===== config.mk =====
export PLATFORM = ihp-sg13g2
export DESIGN_NAME = hbridge_pwm_driver
export DESIGN_NICKNAME = d
export VERILOG_FILES = /design/src/rtl/hbridge_pwm_driver.sv
export SDC_FILE = /design/constraint.sdc
export NUM_CORES = 1
export LEC_CHECK = 0
export BUFFER_PORTS_ARGS = -buffer_cell sg13g2_buf_1
export CAP_MARGIN = 20
export CORE_AREA = 20 20 131 134
export CTS_BUF_LIST = sg13g2_buf_2
export DETAILED_ROUTE_END_ITERATION = 6
export DIE_AREA = 0 0 151 154
export HOLD_SLACK_MARGIN = 0.03
export PLACE_DENSITY = 0.8
export SKIP_CTS_REPAIR_TIMING = 1
export SLEW_MARGIN = 30
export SYNTH_ARGS = -nofsm -noshare
export SYNTH_HDL_FRONTEND = slang
export SYNTH_SLANG_ARGS = --single-unit

===== constraint.sdc =====
create_clock -name clock -period 2.2 [get_ports clock]
set_input_delay 0.22 -clock clock [delete_from_list [all_inputs] [get_ports clock]]
set_output_delay 0.22 -clock clock [all_outputs]
set_load 0.005 [all_outputs]

===== src/rtl/hbridge_pwm_driver.sv =====
// H-bridge driver: applies requested bridge inputs with dead-time on reversal, brake handling and ramped PWM duty.
// Latency: inputs registered (1 clk), outputs registered (1 clk) -> request visible on IN_out 2 clocks after it is driven.
// Backpressure: none; the request is sampled every clock and reversals are deferred internally by the dead-time coast.
module hbridge_pwm_driver #(
  parameter int         PWM_DIV    = 1250,
  parameter int         DEAD_TIME  = 50000,
  parameter int         RAMP_DIV   = 500000,
  parameter logic [2:0] TURN_INNER = 3'd2
) (
  input  logic       clock,
  input  logic       reset,
  input  logic [3:0] sendToH_Bridge_INs,
  input  logic [3:0] movDirec_isTurning_leftRight,
  output logic [3:0] IN_out,
  output logic       ENA,
  output logic       ENB,
  output logic [3:0] previousH_Bridge_INs,
  output logic [5:0] previousSpeeds,
  output logic [3:0] previous_movDirec_isTurning_leftRight_fromHBridge
);

  localparam int PW = $clog2(PWM_DIV + 1);
  localparam int DW = $clog2(DEAD_TIME + 1);
  localparam int RW = $clog2(RAMP_DIV + 1);

  typedef enum logic [1:0] {RUN = 2'd0, DEAD = 2'd1, BRAKE = 2'd2} state_t;

  state_t          state_q;
  logic [3:0]      req_q;
  logic [3:0]      code_q;
  logic [3:0]      code_fb_q;
  logic [3:0]      in_q;
  logic            ena_q;
  logic            enb_q;
  logic [2:0]      duty_a_q;
  logic [2:0]      duty_b_q;
  logic [2:0]      tgt_a_q;
  logic [2:0]      tgt_b_q;
  logic [2:0]      tgt_a_d;
  logic [2:0]      tgt_b_d;
  logic [DW-1:0]   dead_cnt_q;
  logic [PW-1:0]   pwm_div_q;
  logic [2:0]      slot_q;
  logic [RW-1:0]   ramp_cnt_q;
  logic            ramp_tick;
  logic            slot_tick;
  logic            reversal;

  // A motor pair flips direction when it goes 10 -> 01 or 01 -> 10.
  function automatic logic pair_rev(input logic [1:0] cur, input logic [1:0] req);
    return ((cur == 2'b10) && (req == 2'b01)) || ((cur == 2'b01) && (req == 2'b10));
  endfunction

  // Ramp up one step per tick, but never lag behind a lowered target.
  function automatic logic [2:0] ramp_step(input logic [2:0] duty, input logic [2:0] tgt,
                                           input logic tick);
    if (duty > tgt)              return tgt;
    else if ((duty < tgt) && tick) return duty + 3'd1;
    else                         return duty;
  endfunction

  assign ramp_tick = (ramp_cnt_q == RW'(RAMP_DIV - 1));
  assign slot_tick = (pwm_div_q == PW'(PWM_DIV - 1));
  assign reversal  = pair_rev(in_q[3:2], req_q[3:2]) | pair_rev(in_q[1:0], req_q[1:0]);

  // Decode the registered motion code into per-wheel target duties; 1001 keeps the old targets.
  always_comb begin
    tgt_a_d = 3'd0;
    tgt_b_d = 3'd0;
    case (code_q)
      4'b1100, 4'b1000: begin tgt_a_d = 3'd7;       tgt_b_d = 3'd7;       end
      4'b1111, 4'b1010: begin tgt_a_d = 3'd7;       tgt_b_d = TURN_INNER; end
      4'b1110, 4'b1011: begin tgt_a_d = TURN_INNER; tgt_b_d = 3'd7;       end
      4'b1001:          begin tgt_a_d = tgt_a_q;    tgt_b_d = tgt_b_q;    end
      default:          begin tgt_a_d = 3'd0;       tgt_b_d = 3'd0;       end
    endcase
  end

  // Register the raw inputs, the held targets and the accepted motion code.
  always_ff @(posedge clock or posedge reset) begin
    if (reset) begin
      req_q     <= 4'd0;
      code_q    <= 4'd0;
      code_fb_q <= 4'd0;
      tgt_a_q   <= 3'd0;
      tgt_b_q   <= 3'd0;
    end else begin
      req_q   <= sendToH_Bridge_INs;
      code_q  <= movDirec_isTurning_leftRight;
      tgt_a_q <= tgt_a_d;
      tgt_b_q <= tgt_b_d;
      if (code_q != 4'b1001) code_fb_q <= code_q;
    end
  end

  // Free-running PWM slot prescaler/slot counter and ramp tick divider.
  always_ff @(posedge clock or posedge reset) begin
    if (reset) begin
      pwm_div_q  <= '0;
      slot_q     <= 3'd0;
      ramp_cnt_q <= '0;
    end else begin
      if (slot_tick) begin
        pwm_div_q <= '0;
        slot_q    <= slot_q + 3'd1;
      end else begin
        pwm_div_q <= pwm_div_q + PW'(1);
      end
      if (ramp_tick) ramp_cnt_q <= '0;
      else           ramp_cnt_q <= ramp_cnt_q + RW'(1);
    end
  end

  // Bridge state machine: run/ramp, dead-time coast before reversal, and brake hold.
  always_ff @(posedge clock or posedge reset) begin
    if (reset) begin
      state_q    <= RUN;
      in_q       <= 4'd0;
      ena_q      <= 1'b0;
      enb_q      <= 1'b0;
      duty_a_q   <= 3'd0;
      duty_b_q   <= 3'd0;
      dead_cnt_q <= '0;
    end else begin
      case (state_q)
        RUN: begin
          if (req_q == 4'b1111) begin
            in_q     <= 4'b1111;
            ena_q    <= 1'b1;
            enb_q    <= 1'b1;
            duty_a_q <= 3'd0;
            duty_b_q <= 3'd0;
            state_q  <= BRAKE;
          end else if (reversal) begin
            in_q       <= 4'd0;
            ena_q      <= 1'b0;
            enb_q      <= 1'b0;
            duty_a_q   <= 3'd0;
            duty_b_q   <= 3'd0;
            dead_cnt_q <= DW'(DEAD_TIME - 1);
            state_q    <= DEAD;
          end else begin
            in_q     <= req_q;
            duty_a_q <= ramp_step(duty_a_q, tgt_a_d, ramp_tick);
            duty_b_q <= ramp_step(duty_b_q, tgt_b_d, ramp_tick);
            ena_q    <= (slot_q < duty_a_q);
            enb_q    <= (slot_q < duty_b_q);
          end
        end
        DEAD: begin
          ena_q    <= 1'b0;
          enb_q    <= 1'b0;
          duty_a_q <= 3'd0;
          duty_b_q <= 3'd0;
          if (dead_cnt_q == '0) begin
            in_q    <= req_q;
            state_q <= RUN;
          end else begin
            in_q       <= 4'd0;
            dead_cnt_q <= dead_cnt_q - DW'(1);
          end
        end
        BRAKE: begin
          duty_a_q <= 3'd0;
          duty_b_q <= 3'd0;
          if (req_q == 4'b1111) begin
            in_q  <= 4'b1111;
            ena_q <= 1'b1;
            enb_q <= 1'b1;
          end else begin
            in_q       <= 4'd0;
            ena_q      <= 1'b0;
            enb_q      <= 1'b0;
            dead_cnt_q <= DW'(DEAD_TIME - 1);
            state_q    <= DEAD;
          end
        end
        default: state_q <= RUN;
      endcase
    end
  end

  assign IN_out               = in_q;
  assign ENA                  = ena_q;
  assign ENB                  = enb_q;
  assign previousH_Bridge_INs = in_q;
  assign previousSpeeds       = {duty_a_q, duty_b_q};
  assign previous_movDirec_isTurning_leftRight_fromHBridge = code_fb_q;

endmodule


# Word-level counts from Yosys, hierarchy flattened
# Index checks and enable logic that the tools add are counted.
totals:
  reg_bits: 81
  latchBits: 0
  mem_bits_rw: 0
  mem_bits_ro: 0
  out_inout_bits: 20
  word_cells: 114
  mem_count: 0
classes:
  add_sub_neg: 6
  multipliers: 0
  div_mod_pow: 0
  n_lt_le_gt_ge: 6
  eq_ne: 29
  n_shift: 0
  n_mux: 36
  n_bitwise: 1
  reduce_logical: 21
ops:
  columns: ["cell", "n"]
  rows:
  - ["16-bit 2-to-1 mux", 4]
  - ["16-bit case mux with 3 select lines", 1]
  - ["4-bit equality test, second input constant", 8]
  - ["3-bit 2-to-1 mux", 8]
  - ["19-bit by 1-bit adder with 19-bit output, second input constant", 1]
  - ["19-bit equality test, second input constant", 1]
  - ["19-bit 2-to-1 mux", 1]
  - ["3-bit case mux with 3 select lines", 2]
  - ["16-bit logical NOT", 1]
  - ["4-bit 2-to-1 mux", 4]
  - ["16-bit by 1-bit subtractor with 16-bit output, second input constant", 1]
  - ["3-bit < comparator", 4]
  - ["3-bit case mux with 2 select lines", 2]
  - ["4-bit case mux with 3 select lines", 1]
  - ["11-bit by 1-bit adder with 11-bit output, second input constant", 1]
  - ["11-bit equality test, second input constant", 1]
  - ["11-bit 2-to-1 mux", 1]
  - ["2-bit by 1-bit equality test with 1-bit output, second input constant", 5]
  - ["2-bit equality test, second input constant", 5]
  - ["2-bit inequality test, second input constant", 5]
  - ["5-bit inequality test, second input constant", 2]
  - ["3-bit by 1-bit adder with 3-bit output, second input constant", 3]
  - ["2-bit 2-to-1 mux", 4]
  - ["4-bit OR reduction", 2]
  - ["other kinds (16)", 31]

# Logic depth before layout (Yosys ltp)
# Gate-level depths: netlist of the first run.
logic_depth:
  depth_word: 10
  ltp_mapped: 10
  depth_no_buf: 8

# Least setup slack after synthesis of the first run
# Ideal clock, no wire load.
synth_path:
  path_kind: "flip-flop to flip-flop"
  start: "register dead_cnt_q[3]"
  end: "register dead_cnt_q[2]"
  t_arrival_ns: 1.195
  required_ns: 2.077
  path_slack_ns: 0.882
  stages_incl_launch_ff: 11
  n_path_buf: 2
  path_cell_list: "dfrbpq_1 > nor4_2 > nand3_1 > nor3_2 > a21o_2 > and2_1 > buf_8 > inv_8 > buf_16 > o21ai_1 > o21ai_1"
synth_between:
  elab_chain_cells: 3
synth_rtl:
  columns: ["item", "line_no", "text"]
  rows:
  - ["start, declared", "41", "logic [DW-1:0] dead_cnt_q;"]
  - ["start signal, assigned", "140", "dead_cnt_q <= DW'(DEAD_TIME - 1);"]
  - ["start signal, assigned", "160", "dead_cnt_q <= dead_cnt_q - DW'(1);"]
  - ["start signal, assigned", "174", "dead_cnt_q <= DW'(DEAD_TIME - 1);"]
  - ["16-bit logical NOT", "155", "if (dead_cnt_q == '0) begin"]
  - ["2-bit inequality test (no source line)", null, null]
  - ["5-bit AND reduction (no source line)", null, null]
# Every way passes these cells.
# A chain may end at the register's enable or synchronous reset.

# Final worst setup path of the first run
layout_path:
  start: "register dead_cnt_q[3]"
  end: "register dead_cnt_q[5]"
layout_between:
  elab_chain_cells: 3
  word_cells_on_any_way: 6
  cone_classes: "1 x add/sub; 1 x eq/ne; 2 x mux; 2 x reduce/logical"
layout_rtl:
  columns: ["item", "line_no"]
  rows:
  - ["16-bit by 1-bit subtractor with 16-bit output / 16-bit logical NOT (equally long branches)", "160, 155"]
  - ["16-bit 2-to-1 mux / 2-bit inequality test (equally long branches)", null]
  - ["16-bit case mux with 3 select lines / 5-bit AND reduction (equally long branches)", null]
# Parallel ways exist; a longest one is shown, timed or not. The select of a mux whose other input is x is not followed.

==> results of run 1 <==
[registers in the layout (all words and copies together) (netlist names), 2 cells and up]
name and cells:
ramp_cnt_q 19, previous_movDirec_isTurning_leftRight_fromHBridge 4, state_q 2, tgt_a_q 3, slot_q 3, duty_a_q 3
pwm_div_q 11, code_q 4, tgt_b_q 3, duty_b_q 3, IN_out 4, req_q 4
dead_cnt_q 16
[worst max-delay path, cell delays in order (launching register included)]
cell and delay, ns:
dfrbpq_1 0.22, nor4_2 0.19, nand3_1 0.19, nor3_2 0.15, a21o_2 0.19, and2_1 0.19, buf_1 0.20, o21ai_1 0.10
o21ai_1 0.05
[final cells by class]
class,count,share of cell area (%)
flip-flops and latches,81,50.4
multi-input cells,314,38.6
repair buffers,57,6.20
clock buffers,17,1.96
inverters,24,1.82
clock inverters,15,1.04
[worst paths after layout]
path / startpoint / endpoint / cells after the start
worst max-delay path: dead_cnt_q[3] / dead_cnt_q[5] / 8
worst min-delay path: reset / ramp_cnt_q[7] / 2
worst max register to register: dead_cnt_q[3] / dead_cnt_q[5] / 8
worst min register to register: pwm_div_q[4] / pwm_div_q[4] / 1
max in group asynchronous: reset / dead_cnt_q[5] / 5
min in group clock: pwm_div_q[4] / pwm_div_q[4] / 1
[cells in the mapped netlist (4+ instances only)]
master / n
nand2b_1: 12
inv_1: 23
dfrbpq_1: 81
and4_1: 4
a21oi_1: 33
xnor2_1: 15
nand3_1: 26
nor3_1: 10
a21o_1: 5
and3_1: 6
nor2_1: 36
nand2_1: 45
a22oi_1: 8
buf_1: 9
xor2_1: 11
or2_1: 5
o21ai_1: 52
and2_1: 5
nor4_1: 5
nand4_1: 11
nor2b_1: 11
[cell families (layout without fill, tap and decap cells)]
kind of cell / count (synthesis) / count (layout) / share of synthesized area (%)
compound gates: 99 / 99 / 12.8
xor+xnor: 26 / 26 / 5.17
buf+inv: 36 / 113 / 4.00
flops: 81 / 81 / 54.4
mux: 1 / 1 / 0.249
simple gates: 188 / 188 / 23.4
[metrics by stage]
stage	util (%)	cells	hold WS, ns	cell area [sq um]	power (uW)
2_1_floorplan	-	431	0.252	7300	2620
3_3_place_gp	62.1	468	0.270	7510	2670
3_5_place_dp	62.1	468	0.282	7510	2680
4_1_cts	64.0	500	-0.0626	7750	3160
5_1_grt	65.1	508	0.186	7880	3280
6_report	65.1	508	0.216	7880	3150
[placed cells by master (no fill, tap or decap), types with 6 or more instances in the layout]
cell and n:
nand4_1 11, o21ai_1 52, a22oi_1 8, inv_1 38, dfrbpq_1 81, nor2_1 36, xnor2_1 15, nand2_1 45
dlygate4sd3_1 8, nor3_1 10, nand3_1 26, and3_1 6, a21oi_1 33, nor2b_1 11, nand2b_1 12, xor2_1 11
buf_1 48, buf_2 18
[per-layer routing]
layer	GRT usage (%)	up-vias	part of all wire [%]
Metal1	-	1696	-
Metal2	18.0	1449	55
Metal3	10.0	82	41
Metal4	0.234	0	4.4
Metal5	0	-	0
[power by group through the flow]
| stage | Clock (uW) | Sequential, uW | Combinational, uW |
|---|---|---|---|
| finish | 490 | 2230 | 425 |
| global route | 567 | 2240 | 476 |
| CTS | 515 | 2230 | 418 |
| detailed placement | 0 | 2270 | 416 |
| global placement | 0 | 2260 | 408 |
| floorplan | 0 | 2250 | 373 |
==> reports/metrics.cfg, run 1 <==
[floorplanning]
die_h_um=154
io-pin-count=30
fp-row-count=29
fp.dieArea_sq_um=23300
initial_core_util_pct=60.3
die_width_um=151
core_area_sq_um=12100
tap_cells=0

[timing]
worst_slew_pin_slew_ns=0.327
clock.fmax_mhz=616
fanout_violations=1
period_minus_slack_ns=1.62
skew_ns=0.00810
setup_viol=0
fin_ws_ns=0.576
period_share_pct=73.8
rsz0062_at_grt=false
finalHoldViolations=0
setup_tns_ns=0
relSlewSlack_pct=87.0
final_max_slew_viol_count=0

[cells_and_area]
finalNetCount=505
fillCellCount=577
final-seq-area_sq_um=3970
drive_above_1_share_pct=5.12
syn_to_final_growth_pct=7.88
multi_input_area_sq_um=3040
diodes=0

[power_and_ir_drop]
power.density_nw_per_um2=400
power_leakage_uw=0.305
intPower_uw=2470
ir_drop_v=0.00391
p_seq_share_pct=70.9
netSwitchingPower_uw=679
power_frac_comb_pct=13.5
swShare_pct=21.6
clkPwrFrac_pct=15.6

[synthesis]
ys.flop_type=dfrbpq_1
yosysWarningCount=1
yosysSeqAreaShare_pct=54.4
netlist_area_sq_um=7300
postSynthAreaPerCell_sq_um=16.9
synth_nets=441
ys_types=33
synth_seq_cells=81
yosysTopAreaCell=dfrbpq_1
synth_cells=431
synth_area_leaders=dfrbpq_1 (54%), o21ai_1 (6.5%), nand2_1 (4.5%)
synth_top_area_share_pct=54.4

[drt]
dr_wl_metal4_um=495
drtIter0Drc=247
wl_per_cell_um=22.4
vias_per_cell=6.35
vias=3227
route.metal3.wl_um=4620
routed_wl_um=11400
dr.pass1.iters=4
drc=0
ant_nets=0
wl_metal2_um=6260

[setup_path]
path_max_fanout=7
arrival_ns=1.81
regToRegSetupSlack_ns=0.58
critPathRequiredTime_ns=2.39
crit_type=reg2reg
end_kind=register
cp-start-kind=register

[clock_tree]
worstSkewPairLatency_ns=0.32
cts_tree=done
htree_levels=4
clock-sinks=81
cts_root_buf=buf_2
clk_pin_slew_worst_paths_ns=0.07
cts_max_path_buffers=2
cts_buffers=17

[outcome]
status=finished, violations left
violations=fanout limit

[grt]
grt_start_max_net_pins=17
grt.total_usage_pct=6.86
grt_first_pass_wirelength_um=18400
overflow=0
grt_pass1_vias=3050
antenna_found_initial=0

[placed_design]
dpl.hpwl_um=8370
gp_congestion=0.505
post-place-ws_ns=0.591
io_buffers=29

[hold_path]
min_path_type=in2async

[run]
maxCapViolCount=0

Power figures use the tool's default switching activity.
==> run 2, diff against run 1 <==
--- a/config.mk
+++ b/config.mk
@@ -7,12 +7,12 @@
 export LEC_CHECK = 0
 export BUFFER_PORTS_ARGS = -buffer_cell sg13g2_buf_1
 export CAP_MARGIN = 20
-export CORE_AREA = 20 20 131 134
+export CORE_AREA = 20 20 137 140
 export CTS_BUF_LIST = sg13g2_buf_2
 export DETAILED_ROUTE_END_ITERATION = 6
-export DIE_AREA = 0 0 151 154
+export DIE_AREA = 0 0 157 160
 export HOLD_SLACK_MARGIN = 0.03
-export PLACE_DENSITY = 0.8
+export PLACE_DENSITY = 0.76
 export SKIP_CTS_REPAIR_TIMING = 1
 export SLEW_MARGIN = 30
 export SYNTH_ARGS = -nofsm -noshare
==> constraint.sdc (replaced) <==
create_clock -name clock -period 1.4 [get_ports clock]
set_input_delay 0.14 -clock clock [delete_from_list [all_inputs] [get_ports clock]]
set_output_delay 0.14 -clock clock [all_outputs]
set_load 0.005 [all_outputs]
==> reports/metrics.cfg, run 2 (same netlist as run 1, synthesis figures left out) <==
[outcome]
status=finished, violations left
violations=fanout limit

[floorplanning]
tap_cells=0  ; unchanged
fp.dieArea_sq_um=25100  ; +8.0%
initial_core_util_pct=53.4  ; -6.9 points
die_h_um=160  ; +3.9%
io-pin-count=30  ; unchanged
core_area_sq_um=13700  ; +13%
fp-row-count=31  ; +6.9%
die_width_um=157  ; +4.0%

[timing]
final_max_slew_viol_count=0  ; unchanged
fin_ws_ns=0.0601  ; -0.516 ns
finalHoldViolations=0  ; unchanged
setup_viol=0  ; unchanged
period_minus_slack_ns=1.34  ; -0.284 ns
skew_ns=0.0123  ; +0.00419 ns
worst_slew_pin_slew_ns=0.246  ; -0.0815 ns
relSlewSlack_pct=90.2  ; +3.3 points
period_share_pct=95.7  ; +22 points
clock.fmax_mhz=746  ; +21%
fanout_violations=1  ; unchanged

[placed_design]
dp_cells=494  ; +5.6%
post-place-ws_ns=-0.00655  ; -0.598 ns
dpl.hpwl_um=8970  ; +7.2%
gp_congestion=0.504  ; -0.26%
io_buffers=29  ; unchanged

[setup_path]
arrival_ns=1.57  ; -0.24 ns
crit_cells=7  ; -1
crit_type=reg2reg
crit_chain=and4_2 -> nand2_2 -> nor4_2 -> buf_1 -> and3_1 -> nand4_1 -> nand4_1
critPathTopFamily=simple AND/OR/NAND/NOR gates
reg2reg_depth=7  ; -1
critPathRequiredTime_ns=1.63  ; -0.76 ns
cp_num_buf_inv=1  ; unchanged
crit_path_frequent_cell=nand4_1
crit_path_max_incr_delay_ns=0.24  ; +0.02 ns
critPathSlowestCell=nor4_2
path_max_fanout=4  ; -3
cp-start-kind=register
end_kind=register

[run]
maxCapViolCount=0  ; unchanged

[clock_tree]
cts_max_path_buffers=2  ; unchanged
worstSkewPairLatency_ns=0.34  ; +0.02 ns
htree_levels=4  ; unchanged
cts_tree=done
clock-sinks=81  ; unchanged
cts_buffers=17  ; unchanged
cts_root_buf=buf_2
clk_pin_slew_worst_paths_ns=0.08  ; about the same

[grt]
overflow=0  ; unchanged
grt_first_pass_wirelength_um=19300  ; +5.1%
grt_pass1_vias=3289  ; +7.8%
antenna_found_initial=0  ; unchanged
grt_start_max_net_pins=17  ; unchanged
grt.total_usage_pct=6.61  ; -0.24 points

[cells_and_area]
top_regs=ramp_cnt_q (19), dead_cnt_q (16), pwm_div_q (11)
fillCellCount=715  ; +24%
drive_above_1_share_pct=10.5  ; +5.4 points
syn_to_final_growth_pct=12.9
diodes=0  ; unchanged
layout_common_cells=dfrbpq_1 (74), buf_1 (73), o21ai_1 (52)
final-seq-area_sq_um=3980  ; +0.32%
finalNetCount=539  ; +6.7%
largest_reg_flops=19  ; unchanged
layout.cells.non_filler=542  ; +6.7%
layout_commonest_cell=dfrbpq_1
regMostFlops=ramp_cnt_q
multi_input_area_sq_um=3100  ; +2.1%

[drt]
ant_nets=0  ; unchanged
drtIter0Drc=135  ; -45%
vias_per_cell=6.15  ; -3.2%
vias=3334  ; +3.3%
dr.pass1.iters=4  ; unchanged
wl_per_cell_um=22.3  ; -0.39%
drc=0  ; unchanged
routed_wl_um=12100  ; +6.3%

[power_and_ir_drop]
power_leakage_uw=0.377  ; +23%
ir_drop_v=0.00532  ; +36%
power.density_nw_per_um2=615  ; +54%
p_total_uw=5070  ; +61%

[hold_path]
holdPathStages=2
min_path_type=in2reg

run 2: changes by cell type in the layout (fill, tap and decap cells not counted), moves of 4 or more:
| cell | previous run | this run |
|---|---|---|
| a21oi_2 | 0 | 4 |
| dfrbpq_1 | 81 | 74 |
| dfrbpq_2 | 0 | 7 |
| buf_2 | 18 | 25 |
| a21oi_1 | 33 | 29 |
| buf_1 | 48 | 73 |
run 2: path summary, 6_finish.rpt:
| check | startpoint | to | slack, ns |
|---|---|---|---|
| min | movDirec_isTurning_leftRight[0] | code_q[0] | 0.25 |
| max in group asynchronous | reset | state_q[0] | 0.48 |
| max reg2reg | ramp_cnt_q[3] | duty_b_q[1] | 0.06 |
| min reg2reg | ramp_cnt_q[0] | ramp_cnt_q[0] | 0.29 |
| min in group asynchronous | reset | dead_cnt_q[5] | 0.44 |
| max | ramp_cnt_q[3] | duty_b_q[1] | 0.06 |
run 2: layout make-up:
| type | instances | area share, % |
|---|---|---|
| Clock buffer | 17 | 1.87 |
| Inverter | 24 | 1.80 |
| Multi-Input combinational cell | 314 | 37.7 |
| Clock inverter | 15 | 0.991 |
| Sequential cell | 81 | 48.3 |
| Timing Repair Buffer | 91 | 9.38 |
run 2: metal layers:
metal   GRT usage (%)  vias to the layer above  wire [um]
Metal4          0.197                        0        371
Metal1              -                     1766          -
Metal3           10.1                       81       5030
Metal2           16.8                     1487       6690
Metal5              0                        -          0
run 2: stage by stage:
| stage | cell area, sq um | TNS [ns] | hold slack (ns) | utilization, % |
|---|---|---|---|---|
| floorplan | 7300 | 0 | 0.172 | - |
| global placement | 7720 | 0 | 0.225 | 56.5 |
| detailed placement | 7720 | -0.00655 | 0.224 | 56.5 |
| CTS | 7960 | -0.0152 | -0.149 | 58.2 |
| global route | 8240 | -0.0483 | 0.184 | 60.3 |
| finish | 8240 | 0 | 0.246 | 60.3 |
run 2: worst register-to-register path: stages, from the launching register on:
cell	delay (ns)
dfrbpq_1	0.21
and4_2	0.22
nand2_2	0.10
nor4_2	0.24
buf_1	0.14
and3_1	0.13
nand4_1	0.13
nand4_1	0.07
run 2: report_power, final:
part | internal [uW] | switching, uW | total [uW]
logic | 307 | 473 | 779
registers | 3360 | 137 | 3490
clock network | 269 | 523 | 792
==> run 3, diff against run 2 <==
--- a/config.mk
+++ b/config.mk
@@ -7,12 +7,11 @@
 export LEC_CHECK = 0
 export BUFFER_PORTS_ARGS = -buffer_cell sg13g2_buf_1
 export CAP_MARGIN = 20
-export CORE_AREA = 20 20 137 140
-export CTS_BUF_LIST = sg13g2_buf_2
+export CORE_AREA = 18 18 136 139
 export DETAILED_ROUTE_END_ITERATION = 6
-export DIE_AREA = 0 0 157 160
+export DIE_AREA = 0 0 154 157
 export HOLD_SLACK_MARGIN = 0.03
-export PLACE_DENSITY = 0.76
+export PLACE_DENSITY = 0.75
 export SKIP_CTS_REPAIR_TIMING = 1
 export SLEW_MARGIN = 30
 export SYNTH_ARGS = -nofsm -noshare
==> reports/metrics.cfg, run 3 (same netlist as run 1, synthesis figures left out) <==
[outcome]
status=finished, violations left
violations=fanout limit

[clock_tree]
cts_buffers=17  ; unchanged
htree_levels=4  ; unchanged
clk_pin_slew_worst_paths_ns=0.04  ; -0.04 ns
clock-sinks=81  ; unchanged
cts_root_buf=buf_4
cts_max_path_buffers=2  ; unchanged
cts_tree=done
worstSkewPairLatency_ns=0.34  ; about the same

[cells_and_area]
layout_commonest_cell=buf_1
syn_to_final_growth_pct=16.1
finalNetCount=540  ; +0.19%
diodes=0  ; unchanged
largest_reg_flops=19  ; unchanged
regMostFlops=ramp_cnt_q
layout_common_cells=buf_1 (78), dfrbpq_1 (74), o21ai_1 (52)
top_regs=ramp_cnt_q (19), dead_cnt_q (16), pwm_div_q (11)
drive_above_1_share_pct=9.39  ; -1.1 points
stdcell_area_sq_um=8470  ; +2.8%

[setup_path]
cp_num_buf_inv=1  ; unchanged
crit_path_max_incr_delay_ns=0.21  ; -0.03 ns
rr_startpoint=ramp_cnt_q[0]
end_kind=register
crit_chain=and4_1 -> nand2_2 -> nor4_2 -> buf_2 -> nand2_1 -> a21oi_2 -> or3_1 -> nand4_1
critical_path.startpoint=ramp_cnt_q[0]
cp-start-kind=register
critPathRequiredTime_ns=1.61  ; -0.02 ns
path_max_fanout=7  ; +3
crit_type=reg2reg
critPathTopFamily=simple AND/OR/NAND/NOR gates
critPathSlowestCell=dfrbpq_2
arrival_ns=1.55  ; -0.02 ns

[power_and_ir_drop]
swShare_pct=21.3  ; -1.1 points
intPower_uw=4600  ; +17%
ir_drop_v=0.00734  ; +38%
power_leakage_uw=0.375  ; -0.57%
power_frac_comb_pct=13.2  ; -2.2 points
p_seq_share_pct=60.7  ; -8.3 points
clkPwrFrac_pct=26.2  ; +11 points
power.density_nw_per_um2=690  ; +12%
netSwitchingPower_uw=1250  ; +10%

[timing]
final_max_slew_viol_count=0  ; unchanged
finalHoldViolations=0  ; unchanged
fanout_violations=1  ; unchanged
clock.fmax_mhz=745  ; -0.14%
setup_viol=0  ; unchanged
worst_slew_pin_slew_ns=0.241  ; -0.00475 ns
skew_ns=0.00428  ; -0.00801 ns
timing.hold.ws_ns=0.254  ; +0.00743 ns
relSlewSlack_pct=90.4  ; +0.19 points
period_share_pct=95.8  ; +0.14 points
period_minus_slack_ns=1.34  ; +0.00193 ns

[floorplanning]
die_h_um=157  ; -1.9%
tap_cells=0  ; unchanged
fp.dieArea_sq_um=24200  ; -3.8%
fp-row-count=31  ; unchanged
io-pin-count=30  ; unchanged
initial_core_util_pct=53.0  ; -0.44 points
core_area_sq_um=13800  ; +0.82%
die_width_um=154  ; -1.9%

[drt]
routed_wl_um=12200  ; +0.54%
vias_per_cell=6.24  ; +1.5%
drtIter0Drc=240  ; +78%
drc=0  ; unchanged
wl_per_cell_um=22.4  ; +0.35%
vias=3391  ; +1.7%
dr.pass1.iters=4  ; unchanged
ant_nets=0  ; unchanged

[run]
maxCapViolCount=0  ; unchanged

[grt]
grt.total_usage_pct=7.10  ; +0.49 points
grt_start_max_net_pins=17  ; unchanged
overflow=0  ; unchanged
grt_first_pass_wirelength_um=20000  ; +3.7%
antenna_found_initial=0  ; unchanged
grt_pass1_vias=3402  ; +3.4%

[placed_design]
place_area_sq_um=7700  ; -0.33%
io_buffers=29  ; unchanged
gp_congestion=0.491  ; -2.5%
dpl.hpwl_um=8950  ; -0.24%

[hold_path]
min_path_type=in2reg
worstHoldStart=sendToH_Bridge_INs[1]

## run 3: cell count changes in the layout (fill, tap and decap cells not counted), sizes merged
| cell | change |
|---|---|
| buf | +1 |
## run 3: worst register-to-register path, delay by kind of cell (launching register included)
| family | cells | stage delay, ns |
|---|---|---|
| simple gates | 6 | 0.77 |
| flops | 1 | 0.21 |
| buf+inv | 1 | 0.13 |
| compound gates | 1 | 0.11 |
## run 3: worst paths after layout
path                            cells after the start  slack (ns)        endpoint
worst min register to register                      1        0.28   ramp_cnt_q[0]
worst max register to register                      8        0.06     duty_b_q[0]
min in group asynchronous                           3        0.42  dead_cnt_q[11]
worst max-delay path                                8        0.06     duty_b_q[0]
worst min-delay path                                2        0.25        req_q[1]
max in group asynchronous                           5        0.51  ramp_cnt_q[14]
## run 3: area by class of cell
class | instances | area, sq um
Fill cell | 720 | 5310
Clock buffer | 17 | 392
Timing Repair Buffer | 92 | 773
Clock inverter | 15 | 81.6
Multi-Input combinational cell | 314 | 3100
Inverter | 24 | 149
Sequential cell | 81 | 3980
## run 3: power groups by stage
stage,clock (uW),combinational [uW],sequential [uW]
final,1530,771,3550
after global routing,1650,851,3570
after CTS,1550,721,3540
after detailed placement,0,713,3570
after global placement,0,694,3560
after floorplan,0,586,3530
## run 3: per-layer routing
metal / vias up / wire length, um / GRT usage [%]
Metal5: - / 0 / 0
Metal4: 0 / 297 / 0
Metal3: 76 / 5030 / 10.5
Metal2: 1544 / 6830 / 19.1
Metal1: 1771 / - / -
## run 3: through the flow
stage          setup WS, ns  power [uW]  util, %  cells  setup TNS (ns)
3_5_place_dp        -0.0157        4280     55.9    491         -0.0203
6_report             0.0582        5850     61.5    543               0
5_1_grt             -0.0433        6080     61.5    543          -0.104
3_3_place_gp         0.0381        4250     55.9    491               0
4_1_cts             -0.0298        5800     59.3    523         -0.0442
2_1_floorplan        0.0824        4120        -    431               0
